==> src/rtl/enter_cmd_capture_if.sv <==
// ============================================================================
// Module   : enter_cmd_capture_if
// Purpose  : valid/ready command channel from the enter-capture block to the
//            processor control path (master = command source).
// Revision : 1.0 - initial release
// ============================================================================
`default_nettype none

interface enter_cmd_capture_if #(
  parameter int N_ACOES = 6
);
  logic               cmd_valid;
  logic               cmd_ready;
  logic [N_ACOES-1:0] cmd_acoes;

  modport master (
    output cmd_valid,
    output cmd_acoes,
    input  cmd_ready
  );

  modport slave (
    input  cmd_valid,
    input  cmd_acoes,
    output cmd_ready
  );
endinterface

`default_nettype wire

==> src/rtl/enter_cmd_capture.sv <==
// ============================================================================
// Module   : enter_cmd_capture
// Purpose  : debounces the synchronized enter button and issues exactly one
//            captured action-switch command per physical press.
// Options  : define CMD_COUNT_EN to add the 16-bit accepted-command counter.
// Revision : 1.0 - initial release
// ============================================================================
`default_nettype none

module enter_cmd_capture #(
  parameter int DEBOUNCE_CYCLES = 50000,
  parameter int N_ACOES         = 6
) (
  input  logic                clk,
  input  logic                reset,
  input  logic                enter_sync,
  input  logic                acoes_sync [0:N_ACOES-1],
  enter_cmd_capture_if.master cmd,
  output logic                busy
`ifdef CMD_COUNT_EN
  ,
  output logic [15:0]         cmd_count
`endif
);

  localparam int c_CNT_W = $clog2(DEBOUNCE_CYCLES);

  // The sample that enters a debounce state is stable cycle 1, so the counter
  // only has to reach DEBOUNCE_CYCLES-2 on the edge of the final sample.
  localparam logic [c_CNT_W-1:0] c_DB_LAST = c_CNT_W'(DEBOUNCE_CYCLES - 2);

  localparam logic [2:0] c_ST_IDLE       = 3'd0;
  localparam logic [2:0] c_ST_PRESS_DB   = 3'd1;
  localparam logic [2:0] c_ST_ISSUE      = 3'd2;
  localparam logic [2:0] c_ST_HOLD       = 3'd3;
  localparam logic [2:0] c_ST_RELEASE_DB = 3'd4;

  logic [2:0]         r_state;
  logic [2:0]         w_state_nxt;
  logic [c_CNT_W-1:0] r_db_cnt;
  logic [N_ACOES-1:0] r_acoes;
  logic [N_ACOES-1:0] w_acoes_packed;
  logic               w_cmd_valid;
  logic               w_busy;
  logic               w_xfer;
  logic               w_db_done;
  logic               w_capture;

  for (genvar gi = 0; gi < N_ACOES; gi++) begin : g_pack_acoes
    assign w_acoes_packed[gi] = acoes_sync[gi];
  end

  assign w_xfer    = w_cmd_valid & cmd.cmd_ready;
  assign w_db_done = (r_db_cnt == c_DB_LAST);
  assign w_capture = (r_state == c_ST_PRESS_DB) && (w_state_nxt == c_ST_ISSUE);

  // State register
  always_ff @(posedge clk or posedge reset) begin
    if (reset) begin
      r_state <= c_ST_IDLE;
    end else begin
      r_state <= w_state_nxt;
    end
  end

  // Next-state logic
  always_comb begin
    w_state_nxt = r_state;
    case (r_state)
      c_ST_IDLE: begin
        if (enter_sync) w_state_nxt = c_ST_PRESS_DB;
      end
      c_ST_PRESS_DB: begin
        if (!enter_sync)    w_state_nxt = c_ST_IDLE;
        else if (w_db_done) w_state_nxt = c_ST_ISSUE;
      end
      c_ST_ISSUE: begin
        // Enter may be released here; the command still waits for its transfer.
        if (w_xfer) w_state_nxt = c_ST_HOLD;
      end
      c_ST_HOLD: begin
        if (!enter_sync) w_state_nxt = c_ST_RELEASE_DB;
      end
      c_ST_RELEASE_DB: begin
        if (enter_sync)     w_state_nxt = c_ST_HOLD;
        else if (w_db_done) w_state_nxt = c_ST_IDLE;
      end
      default: w_state_nxt = c_ST_IDLE;
    endcase
  end

  // Output logic
  always_comb begin
    w_cmd_valid = 1'b0;
    w_busy      = 1'b1;
    case (r_state)
      c_ST_IDLE:  w_busy      = 1'b0;
      c_ST_ISSUE: w_cmd_valid = 1'b1;
      default:    ;
    endcase
  end

  // Debounce counter restarts on every state change and only runs while a
  // debounce state is being held.
  always_ff @(posedge clk or posedge reset) begin
    if (reset) begin
      r_db_cnt <= '0;
    end else if (w_state_nxt != r_state) begin
      r_db_cnt <= '0;
    end else if ((r_state == c_ST_PRESS_DB) || (r_state == c_ST_RELEASE_DB)) begin
      r_db_cnt <= r_db_cnt + c_CNT_W'(1);
    end
  end

  // Captured command is frozen until the next confirmed press.
  always_ff @(posedge clk or posedge reset) begin
    if (reset) begin
      r_acoes <= '0;
    end else if (w_capture) begin
      r_acoes <= w_acoes_packed;
    end
  end

`ifdef CMD_COUNT_EN
  logic [15:0] r_cmd_count;

  always_ff @(posedge clk or posedge reset) begin
    if (reset) begin
      r_cmd_count <= '0;
    end else if (w_xfer) begin
      r_cmd_count <= r_cmd_count + 16'd1;
    end
  end

  assign cmd_count = r_cmd_count;
`endif

  assign cmd.cmd_valid = w_cmd_valid;
  assign cmd.cmd_acoes = r_acoes;
  assign busy          = w_busy;

endmodule

`default_nettype wire

==> src/flat_wrapper.sv <==
// flat-port wrapper written by rule: the top's interface ports become plain ports
module enter_cmd_capture_flat 
#(
  parameter int DEBOUNCE_CYCLES = 50000,
  parameter int N_ACOES         = 6
)
  (clk, reset, enter_sync, acoes_sync, busy, cmd_cmd_valid, cmd_cmd_acoes, cmd_cmd_ready);
  enter_cmd_capture_if #(.N_ACOES(N_ACOES)) cmd_i ();
  input  logic clk;
  input  logic reset;
  input  logic enter_sync;
  input  logic acoes_sync[0:N_ACOES-1];
  output logic busy;
  output wire logic [$bits(cmd_i.cmd_valid)-1:0] cmd_cmd_valid;
  output wire logic [$bits(cmd_i.cmd_acoes)-1:0] cmd_cmd_acoes;
  input wire logic [$bits(cmd_i.cmd_ready)-1:0] cmd_cmd_ready;
  assign cmd_cmd_valid = cmd_i.cmd_valid;
  assign cmd_cmd_acoes = cmd_i.cmd_acoes;
  assign cmd_i.cmd_ready = cmd_cmd_ready;
  enter_cmd_capture #(.DEBOUNCE_CYCLES(DEBOUNCE_CYCLES), .N_ACOES(N_ACOES)) u_core (.clk(clk), .reset(reset), .enter_sync(enter_sync), .acoes_sync(acoes_sync), .cmd(cmd_i), .busy(busy));
endmodule
==> config.mk <==
export PLATFORM = asap7
export DESIGN_NAME = enter_cmd_capture_flat
export DESIGN_NICKNAME = d
export VERILOG_FILES = /design/src/rtl/enter_cmd_capture_if.sv /design/src/rtl/enter_cmd_capture.sv /design/src/flat_wrapper.sv
export SDC_FILE = /design/constraint.sdc
export NUM_CORES = 1
export LEC_CHECK = 0
export ABC_AREA = 1
export BUFFER_PORTS_ARGS = -buffer_cell BUFx3_ASAP7_75t_R
export CORE_MARGIN = 1
export CORE_UTILIZATION = 59
export CORNER = WC
export DETAILED_ROUTE_END_ITERATION = 6
export HOLD_SLACK_MARGIN = 6.0
export PLACE_DENSITY = 0.79
export SYNTH_ARGS = -nofsm -noshare
export SYNTH_HDL_FRONTEND = slang
export SYNTH_SLANG_ARGS = --single-unit
==> constraint.sdc <==
# times in ps, capacitances in fF
create_clock -name clk -period 544 [get_ports clk]
set_input_delay 27.2 -clock clk [delete_from_list [all_inputs] [get_ports clk]]
set_output_delay 27.2 -clock clk [all_outputs]
set_load 0.5 [all_outputs]
### Word level (Yosys, flattened, before mapping)

Cells that the tools add are included.

* bits in registers: 25
* input port bits: 10
* output and inout bits: 8
* logic and storage cells: 28

* $add $sub $neg: 1
* eq/ne operators: 7
* mux-type cells: 12
* bitwise operators: 1
* reductions and logical operators: 4

Operators by type and width (count)
* 16-bit two-way mux: 2
* 3-bit two-way mux: 7
* 16-bit by 1-bit adder with 16-bit output, second input constant: 1
* 16-bit equality test, second input constant: 1
* 3-bit case mux with 5 select lines: 1
* 3-bit by 2-bit equality test with 1-bit output, second input constant: 3
* 3-bit by 1-bit equality test with 1-bit output, second input constant: 1
* 3-bit equality test, second input constant: 1
* 3-bit logical NOT: 1
* 3-bit != test: 1
* 1-bit two-way mux: 2
* 2-bit nonzero test: 1
* 1-bit AND: 1
* 1-bit logical AND: 1
* 1-bit logical OR: 1

### Logic depth before layout (Yosys ltp)

Gate-level depths: netlist (run 1).

* depth in word-level cells: 7
* depth in mapped cells: 10
* mapped depth without buffers: 10

### Worst setup path after synthesis (run 1)

No wires, ideal clock.

* kind: register to register
* start: register u_core.r_state[2]
* end: register u_core.r_db_cnt[6]
* setup time: 34.3 ps
* data arrival time: 404.6 ps
* required time: 509.7 ps
* slack: 105.0 ps
* cell stages (with the launch flop): 10
* buffers on the path: 1
* period minus slack after synthesis: 439.0 ps
* cells stage by stage: DFFASRHQNx1 -> INVx3 -> NOR2x2 -> NAND2x2 -> NOR2x1 -> OAI21x1 -> NAND3x1 -> AOI21x1 -> BUFx6f -> AND3x4

* cells in the longest elaborated chain, start to end: 7
* elaborated cells between the ends (all ways): 19
* classes of those cells: 5 x eq/ne; 10 x mux; 1 x bitwise; 3 x reduce/logical

RTL lines
* start: declaration: RTL line enter_cmd_capture.sv:38 `logic [2:0] r_state;`
* start signal: assignment: RTL line enter_cmd_capture.sv:60 `r_state <= c_ST_IDLE;`
* start signal: assignment: RTL line enter_cmd_capture.sv:62 `r_state <= w_state_nxt;`
* 3-bit by 2-bit equality test with 1-bit output: RTL line enter_cmd_capture.sv:69, enter_cmd_capture.sv:96
* 1-bit two-way mux: RTL line enter_cmd_capture.sv:96 `case (r_state)`
* 1-bit AND: RTL line enter_cmd_capture.sv:53 `assign w_xfer = w_cmd_valid & cmd.cmd_ready;`
* 3-bit two-way mux: RTL line enter_cmd_capture.sv:79 `if (w_xfer) w_state_nxt = c_ST_HOLD;`
* 3-bit case mux with 5 select lines: RTL line enter_cmd_capture.sv:69 `case (r_state)`
* 3-bit != test: RTL line enter_cmd_capture.sv:108 `end else if (w_state_nxt != r_state) begin`
* 16-bit two-way mux or 2-bit nonzero test (tied branches)
* end signal: assignment: RTL line enter_cmd_capture.sv:111 `r_db_cnt <= r_db_cnt + c_CNT_W'(1);`
* end: declaration: RTL line enter_cmd_capture.sv:40 `logic [c_CNT_W-1:0] r_db_cnt;`

Several ways; a longest one is shown, not always the timed one.
A chain may end at the register's enable or synchronous reset.

### Worst setup path in the final report (run 1)

* start: register u_core.r_state[0]
* end: register u_core.r_db_cnt[2]

Same word-level chain as after synthesis.

==> impl_results.md, run 1 <==
- Syn avg cell area: 0.1349 um2
- Pwr/cell area: 2225 nW/um2
- Share of layout cells above drive strength 1: 32.41%
- Core Area: 42.34 um2
- Endpoint class of the critical path: flip-flop
- Reg2reg end: u_core.r_db_cnt[2]
- R2R Setup Slk: 50 ps
- Row count: 24
- Post-CTS resize count: 0
- Endpoints failing setup: 0
- Required time of the critical path: 592 ps
- Worst clock skew: 8.910 ps
- Synth area leader: DFFASRHQNx1
- DR vias: 1,713
- Worst r2r src: u_core.r_state[0]
- DR pass1 iterations: 2
- Post-synth top area share: 36.97%
- Clock transition at the registers of the reported paths: roughly 65 ps
- M3 WL: about 210 um
- Die H: 8.591 um
- Max-slew headroom: 51.21%
- # IOs: 18
- Ys flop type: DFFASRHQNx1
- Worst-skew pair later-pin latency: 74 ps
- Synth warnings: 1
- Final instance area: 30.98 um2
- First-pass GRT wire length: 689 um
- Initial Utilization: 60.54%
- Seq cells post-synth: 25
- Hold Slack: approximately 21 ps
- CTS buffer count: 3
- RSZ-0062 raised after global routing: no
- M4 WL: 26 um
- Minimum clock period: between 400 and 500 ps
- Tcrit/Tclk final: between 90% and 100%
- Worst Hold Class: in2reg
- # Max-Cap Violations: 0
- Seq/Total Area, Yosys: 36.97%
- Max Slew Vio Count: 0
- Setup WS pre-CTS: 63.82 ps
- FF-to-FF path depth: 8
- GRT Total Usage: 7.070%
- Worst EP arrival: 542 ps
- Worst slew pin tran: 156.1 ps
- Post-synthesis instance area: 25.63 um2
- Vias in the first global route: between 1.5k and 2k
- Post-DR vias/cell: 5.691
- PnR worst setup slack: 50.12 ps
- Hold Violations, Final: 0
- CTS tree: done
- WL M2: 155 um
- Detail Placement HPWL: 313.7 um
- Crit-path max FO: 11
- Asr flop ratio synth: 100.0%
- Nets: 264
- Max Fclk: 2025 MHz
- Mapped Cells: 190
- Worst Hold Depth: 4
- Initial DRC Count: 14
- Root buffer cell: BUFx2
- # port buffers: 17
- Critical Path Source Type: flip-flop
- Status: finished clean
- Area growth from synthesis to layout: 20.87%
- Htree depth: 1
- Max clock buf depth: 2
- Grt total ovfl: 0
- Placed Area: 29.52 um2
- DRC viols: 0
- Hold EP: u_core.cmd.cmd_acoes[2]
- Worst vdd ir: 0.0008885 V
- Routability congestion estimate: roughly 0.55
- Routed wire length: 403 um
- Routed Antenna Nets: 0
- Wirelength per Cell: about 1.3 um
- CTS Sinks: 25
- Die Width: 8.591 um
- Leakage Power: 339.6 nW
- Die ar.: 73.81 um2
- Antenna diodes: 0
- Netlist cell types: 28
- Final setup TNS: 0 ps
- Largest net degree at the start of global routing: 15
- Crit Path Category: reg2reg
- Area contributors post-synth: DFFASRHQNx1 (37%), NOR2x1 (8.5%), NAND2x1 (7.5%)
- Worst Hold Launch: acoes_sync[3]
[through the flow]
step | utilization (%) | instances | power [mW]
after floorplan | - | 214 | 0.04740
after global placement | 69.73 | 281 | 0.05005
after detailed placement | 69.73 | 281 | 0.05014
after CTS | 73.17 | 301 | 0.06936
after global routing | 73.17 | 301 | 0.07128
final | 73.17 | 301 | 0.06892
[power by group]
part	switching (mW)	leakage, nW	internal [mW]	total [mW]
combinational	0.0116	282	0.00855	0.0204
sequential	0.00159	53.6	0.0288	0.0304
clock	0.0123	3.77	0.00585	0.0181
total	0.0254	340	0.0432	0.0689
[cell families (layout without fill, tap and decap cells)]
| kind of cell | after synthesis | count (layout) | synth area share [%] |
|---|---|---|---|
| and+or+nand+nor | 96 | 96 | 41.47 |
| buffers and inverters | 38 | 77 | 8.077 |
| DFF | 25 | 25 | 36.97 |
| AOI/OAI and AO/OA | 24 | 24 | 9.499 |
| xor gates and xnor gates | 6 | 6 | 3.811 |
| other | 1 | 25 | 0.1706 |
[worst max-delay path: stages (launching register included)]
cell and delay [ps]:
DFFASRHQNx1 149, INVx2 35, AND3x1 56, NOR2x1 23, OAI21x1 23, OAI21x1 20, AOI21x1 35, BUFx2 70
AND3x4 53
[Yosys cell counts (2+ instances only)]
master        n
BUFx6f        2
NOR3x1        3
XOR2x2        5
AND4x1        2
OR4x1         3
INVx2         7
NAND3x1       6
NAND2x1      22
AND2x2        7
AOI21x1       4
AND3x4        5
AO21x1       12
DFFASRHQNx1  25
NAND2x2       5
NOR2x2        2
OAI21x1       7
NOR2x1       25
INVx1        27
AND3x1        8
AND2x4        5
[layout make-up]
type	count	area (um2)
tie	25	1.094
timing repair buffer	38	3.018
fill	219	11.36
multi-input combinational	126	14.04
inverter	35	1.662
tap	48	1.400
clock buffer	4	0.2916
sequential	25	9.477
[worst max-delay path by stage]
stage / start / end / slack [ps] / depth (start not counted)
2_1_floorplan: u_core.r_state[2] / u_core.r_db_cnt[6] / 105 / 9
3_3_place_gp: u_core.r_state[0] / u_core.r_db_cnt[10] / 65 / 8
3_5_place_dp: u_core.r_state[0] / u_core.r_db_cnt[6] / 64 / 8
4_1_cts: u_core.r_state[0] / u_core.r_db_cnt[6] / 52 / 8
5_1_grt: u_core.r_state[0] / u_core.r_db_cnt[12] / 36 / 8
6_report: u_core.r_state[0] / u_core.r_db_cnt[2] / 50 / 8
[state kept, by name, summed over array words and instances (netlist names)]
register              flops
u_core.r_state            3
u_core.cmd.cmd_acoes      6
u_core.r_db_cnt          16
[layout by cell type (no fill, tap or decap), drive strengths merged, types with 3 or more instances in the layout]
master     count
AND3          14
BUF           42
NAND3          6
NOR3           4
OR4            3
NAND2         27
XOR2           6
OAI21          7
AOI21          4
AND2          12
AO21          12
NOR2          27
INV           35
DFFASRHQN     25
TIEHI         25
[repair_timing]
item | in CTS | in global routing
hold buffers | 16 | 0
hold endpoints to repair | 18 | 0
setup buffers | 0 | 0
[per-layer routing]
metal | up-vias | track usage, % | share of wire [%]
M6 | 0 | 0 | 0
M4 | 19 | 1.481 | 6.5
M3 | 67 | 14.51 | 52
M7 | - | 0 | 0
M2 | 940 | 15.68 | 38
M5 | 0 | 2.529 | 3.2
M1 | 687 | - | -
No activity file was read; power rests on OpenSTA's default activity.
==> inputs of run 2 (changes only) <==
--- a/config.mk
+++ b/config.mk
@@ -8,11 +8,12 @@
 export ABC_AREA = 1
 export BUFFER_PORTS_ARGS = -buffer_cell BUFx3_ASAP7_75t_R
 export CORE_MARGIN = 1
-export CORE_UTILIZATION = 59
+export CORE_UTILIZATION = 61
 export CORNER = WC
+export CTS_BUF_LIST = BUFx4_ASAP7_75t_R BUFx8_ASAP7_75t_R
 export DETAILED_ROUTE_END_ITERATION = 6
 export HOLD_SLACK_MARGIN = 6.0
-export PLACE_DENSITY = 0.79
+export PLACE_DENSITY = 0.81
 export SYNTH_ARGS = -nofsm -noshare
 export SYNTH_HDL_FRONTEND = slang
 export SYNTH_SLANG_ARGS = --single-unit
==> impl_results.md, run 2 (same netlist as run 1, synthesis figures left out) <==
- Vias in the first global route: 1,674 (was 1,643)
- Endpoint class of the critical path: flip-flop (unchanged)
- Grt total ovfl: 0 (unchanged)
- Cell mode on critical path: OAI21x1 (unchanged)
- Max Slew Vio Count: 0 (unchanged)
- Die Width: 8.482 um (was 8.591 um)
- Initial DRC Count: 23 (was 14)
- Pwr/cell area: 2314 nW/um2 (was 2225 nW/um2)
- Fill cells: 207 (was 219)
- Worst path bufs/invs: 2 (unchanged)
- Crit Path Category: reg2reg (unchanged)
- Most frequent cells in the layout: INVx1 (27), NOR2x1 (25), DFFASRHQNx1 (25), TIEHIx1 (25), NAND2x1 (22) (was INVx1 (27), NOR2x1 (25), BUFx2 (25), DFFASRHQNx1 (25), TIEHIx1 (25))
- Worst vdd ir: 0.001266 V (was 0.0008885 V)
- Routed Antenna Nets: 0 (unchanged)
- Share of layout cells above drive strength 1: 32.41% (unchanged)
- Routability congestion estimate: 0.5168 (was 0.5483)
- Post-DR vias/cell: 5.619 (was 5.691)
- Worst Hold Class: in2reg (unchanged)
- Finished Layout Cells: 299 (was 301)
- GRT Total Usage: 8.190% (was 7.070%)
- # IOs: 18 (unchanged)
- CTS buffer count: 3 (unchanged)
- First-pass GRT wire length: 741 um (was 689 um)
- Minimum clock period: 490.5 ps (was 493.9 ps)
- CTS Sinks: 25 (unchanged)
- Die H: 8.482 um (was 8.591 um)
- Reg2reg end: u_core.r_db_cnt[9] (was u_core.r_db_cnt[2])
- RSZ-0062 raised after global routing: no (unchanged)
- Max clock buf depth: 2 (unchanged)
- Row count: 23 (was 24)
- Tcrit/Tclk final: 90.16% (was 90.79%)
- # placed instances: 280 (was 281)
- # port buffers: 17 (unchanged)
- Status: finished clean (unchanged)
- Worst EP arrival: 543 ps (was 542 ps)
- Htree depth: 1 (unchanged)
- Detail Placement HPWL: 351.3 um (was 313.7 um)
- Largest Register: u_core.r_db_cnt (unchanged)
- Nets: 264 (unchanged)
- Critical-path cell list: INVx2 -> AND3x1 -> NOR2x1 -> OAI21x1 -> OAI21x1 -> AOI21x1 -> BUFx2 -> AND3x4 (unchanged)
- Largest register FFs: 16 (unchanged)
- Worst-skew pair later-pin latency: 78 ps (was 74 ps)
- Endpoints failing setup: 0 (unchanged)
- FF-to-FF path depth: 8 (unchanged)
- Clock transition at the registers of the reported paths: 38 ps (was 65 ps)
- Final setup TNS: 0 ps (unchanged)
- DR pass1 iterations: 2 (unchanged)
- Antenna diodes: 0 (unchanged)
- Root buffer cell: BUFx4 (was BUFx2)
- Leakage Power: 342.1 nW (was 339.6 nW)
- DR vias: 1,680 (was 1,713)
- Required time of the critical path: 597 ps (was 592 ps)
- DRC viols: 0 (unchanged)
- Hold Violations, Final: 0 (unchanged)
- Crit-path slowest cell: DFFASRHQNx1 (unchanged)
- R2R Setup Slk: 54 ps (was 50 ps)
- Max Fclk: 2039 MHz (was 2025 MHz)
- # Max-Cap Violations: 0 (unchanged)
- Die ar.: 71.94 um2 (was 73.81 um2)
- Crit-path max FO: 9 (was 11)
- Worst Hold Depth: 4 (unchanged)
- Largest net degree at the start of global routing: 18 (was 15)
- Area growth from synthesis to layout: 20.93% (was 20.87%)
- Worst slew pin tran: 116.9 ps (was 156.1 ps)
- Core Area: 39.91 um2 (was 42.34 um2)
- Max incr delay on CP: 140 ps (was 149 ps)
- CTS tree: done (unchanged)
- Critical Path Source Type: flip-flop (unchanged)
- Worst r2r src: u_core.r_state[0] (unchanged)
- Worst clock skew: 5.967 ps (was 8.910 ps)
- Hold EP: u_core.r_state[0] (was u_core.cmd.cmd_acoes[2])
- Initial Utilization: 64.23% (was 60.54%)
- Max-slew headroom: 63.48% (was 51.21%)
- Worst Hold Launch: cmd_cmd_ready (was acoes_sync[3])
- Routed wire length: 433 um (was 403 um)
- Wirelength per Cell: 1.448 um (was 1.339 um)
- Family with the most delay on the worst path: flip-flops (unchanged)
- Leading cell type in the layout, fill and taps excluded: INVx1 (unchanged)
-- run 2: worst reg2reg max path, stage delays in order (launching register included) --
cell and delay (ps):
DFFASRHQNx1 140, INVx2 35, AND3x1 56, NOR2x1 24, OAI21x1 23, OAI21x1 20
AOI21x1 49, BUFx2 72, AND3x4 50
-- run 2: where the power goes --
part,switching [mW],total (mW),internal (mW)
combinational,0.0115,0.0202,0.00841
clock,0.0128,0.0210,0.00823
sequential,0.00163,0.0305,0.0288
-- run 2: worst max-delay path by stage --
| stage | start | to | slack (ps) | cells after the start |
|---|---|---|---|---|
| 3_5_place_dp | u_core.r_state[0] | u_core.r_db_cnt[6] | 56 | 8 |
| 5_1_grt | u_core.r_state[0] | u_core.r_db_cnt[9] | 35 | 8 |
| 3_3_place_gp | u_core.r_state[0] | u_core.r_db_cnt[9] | 63 | 8 |
| 4_1_cts | u_core.r_state[0] | u_core.r_db_cnt[9] | 51 | 8 |
| 2_1_floorplan | u_core.r_state[2] | u_core.r_db_cnt[6] | 105 | 9 |
| 6_report | u_core.r_state[0] | u_core.r_db_cnt[9] | 54 | 8 |
-- run 2: what timing repair did --
item                      CTS  global route
hold buffers               15             0
resized for setup           0             0
hold endpoints to repair   15             0
setup buffers               0             0
-- run 2: stage by stage --
stage,total power [mW],area [um2],util (%),setup WS [ps],hold slack (ps)
after floorplan,0.04740,26.68,-,105.0,37.79
after global placement,0.04987,29.54,74.02,63.36,57.01
after detailed placement,0.05007,29.54,74.02,55.60,57.66
after CTS,0.07208,31.00,77.68,51.01,7.700
after global routing,0.07399,31.00,77.68,34.72,8.171
final,0.07172,31.00,77.68,53.53,9.711
-- run 2: routing by layer --
| layer | vias to the layer above | part of all wire (%) | wire, um | track usage, % |
|---|---|---|---|---|
| M1 | 687 | - | - | - |
| M2 | 917 | 35 | 152 | 16.35 |
| M3 | 65 | 57 | 245 | 19.57 |
| M4 | 11 | 6.5 | 28 | 1.668 |
| M5 | 0 | 1.6 | 7 | 1.688 |
| M6 | 0 | 0 | 0 | 0 |
| M7 | - | 0 | 0 | 0 |
-- run 2: area by class of cell --
class	count	area, um2	area share [%]
multi-input combinational	126	14.04	45.30
sequential	25	9.477	30.57
timing repair buffer	38	3.018	9.737
inverter	35	1.662	5.362
tap	46	1.341	4.327
tie	25	1.094	3.528
clock buffer	3	0.3062	0.9878
clock inverter	1	0.05832	0.1881
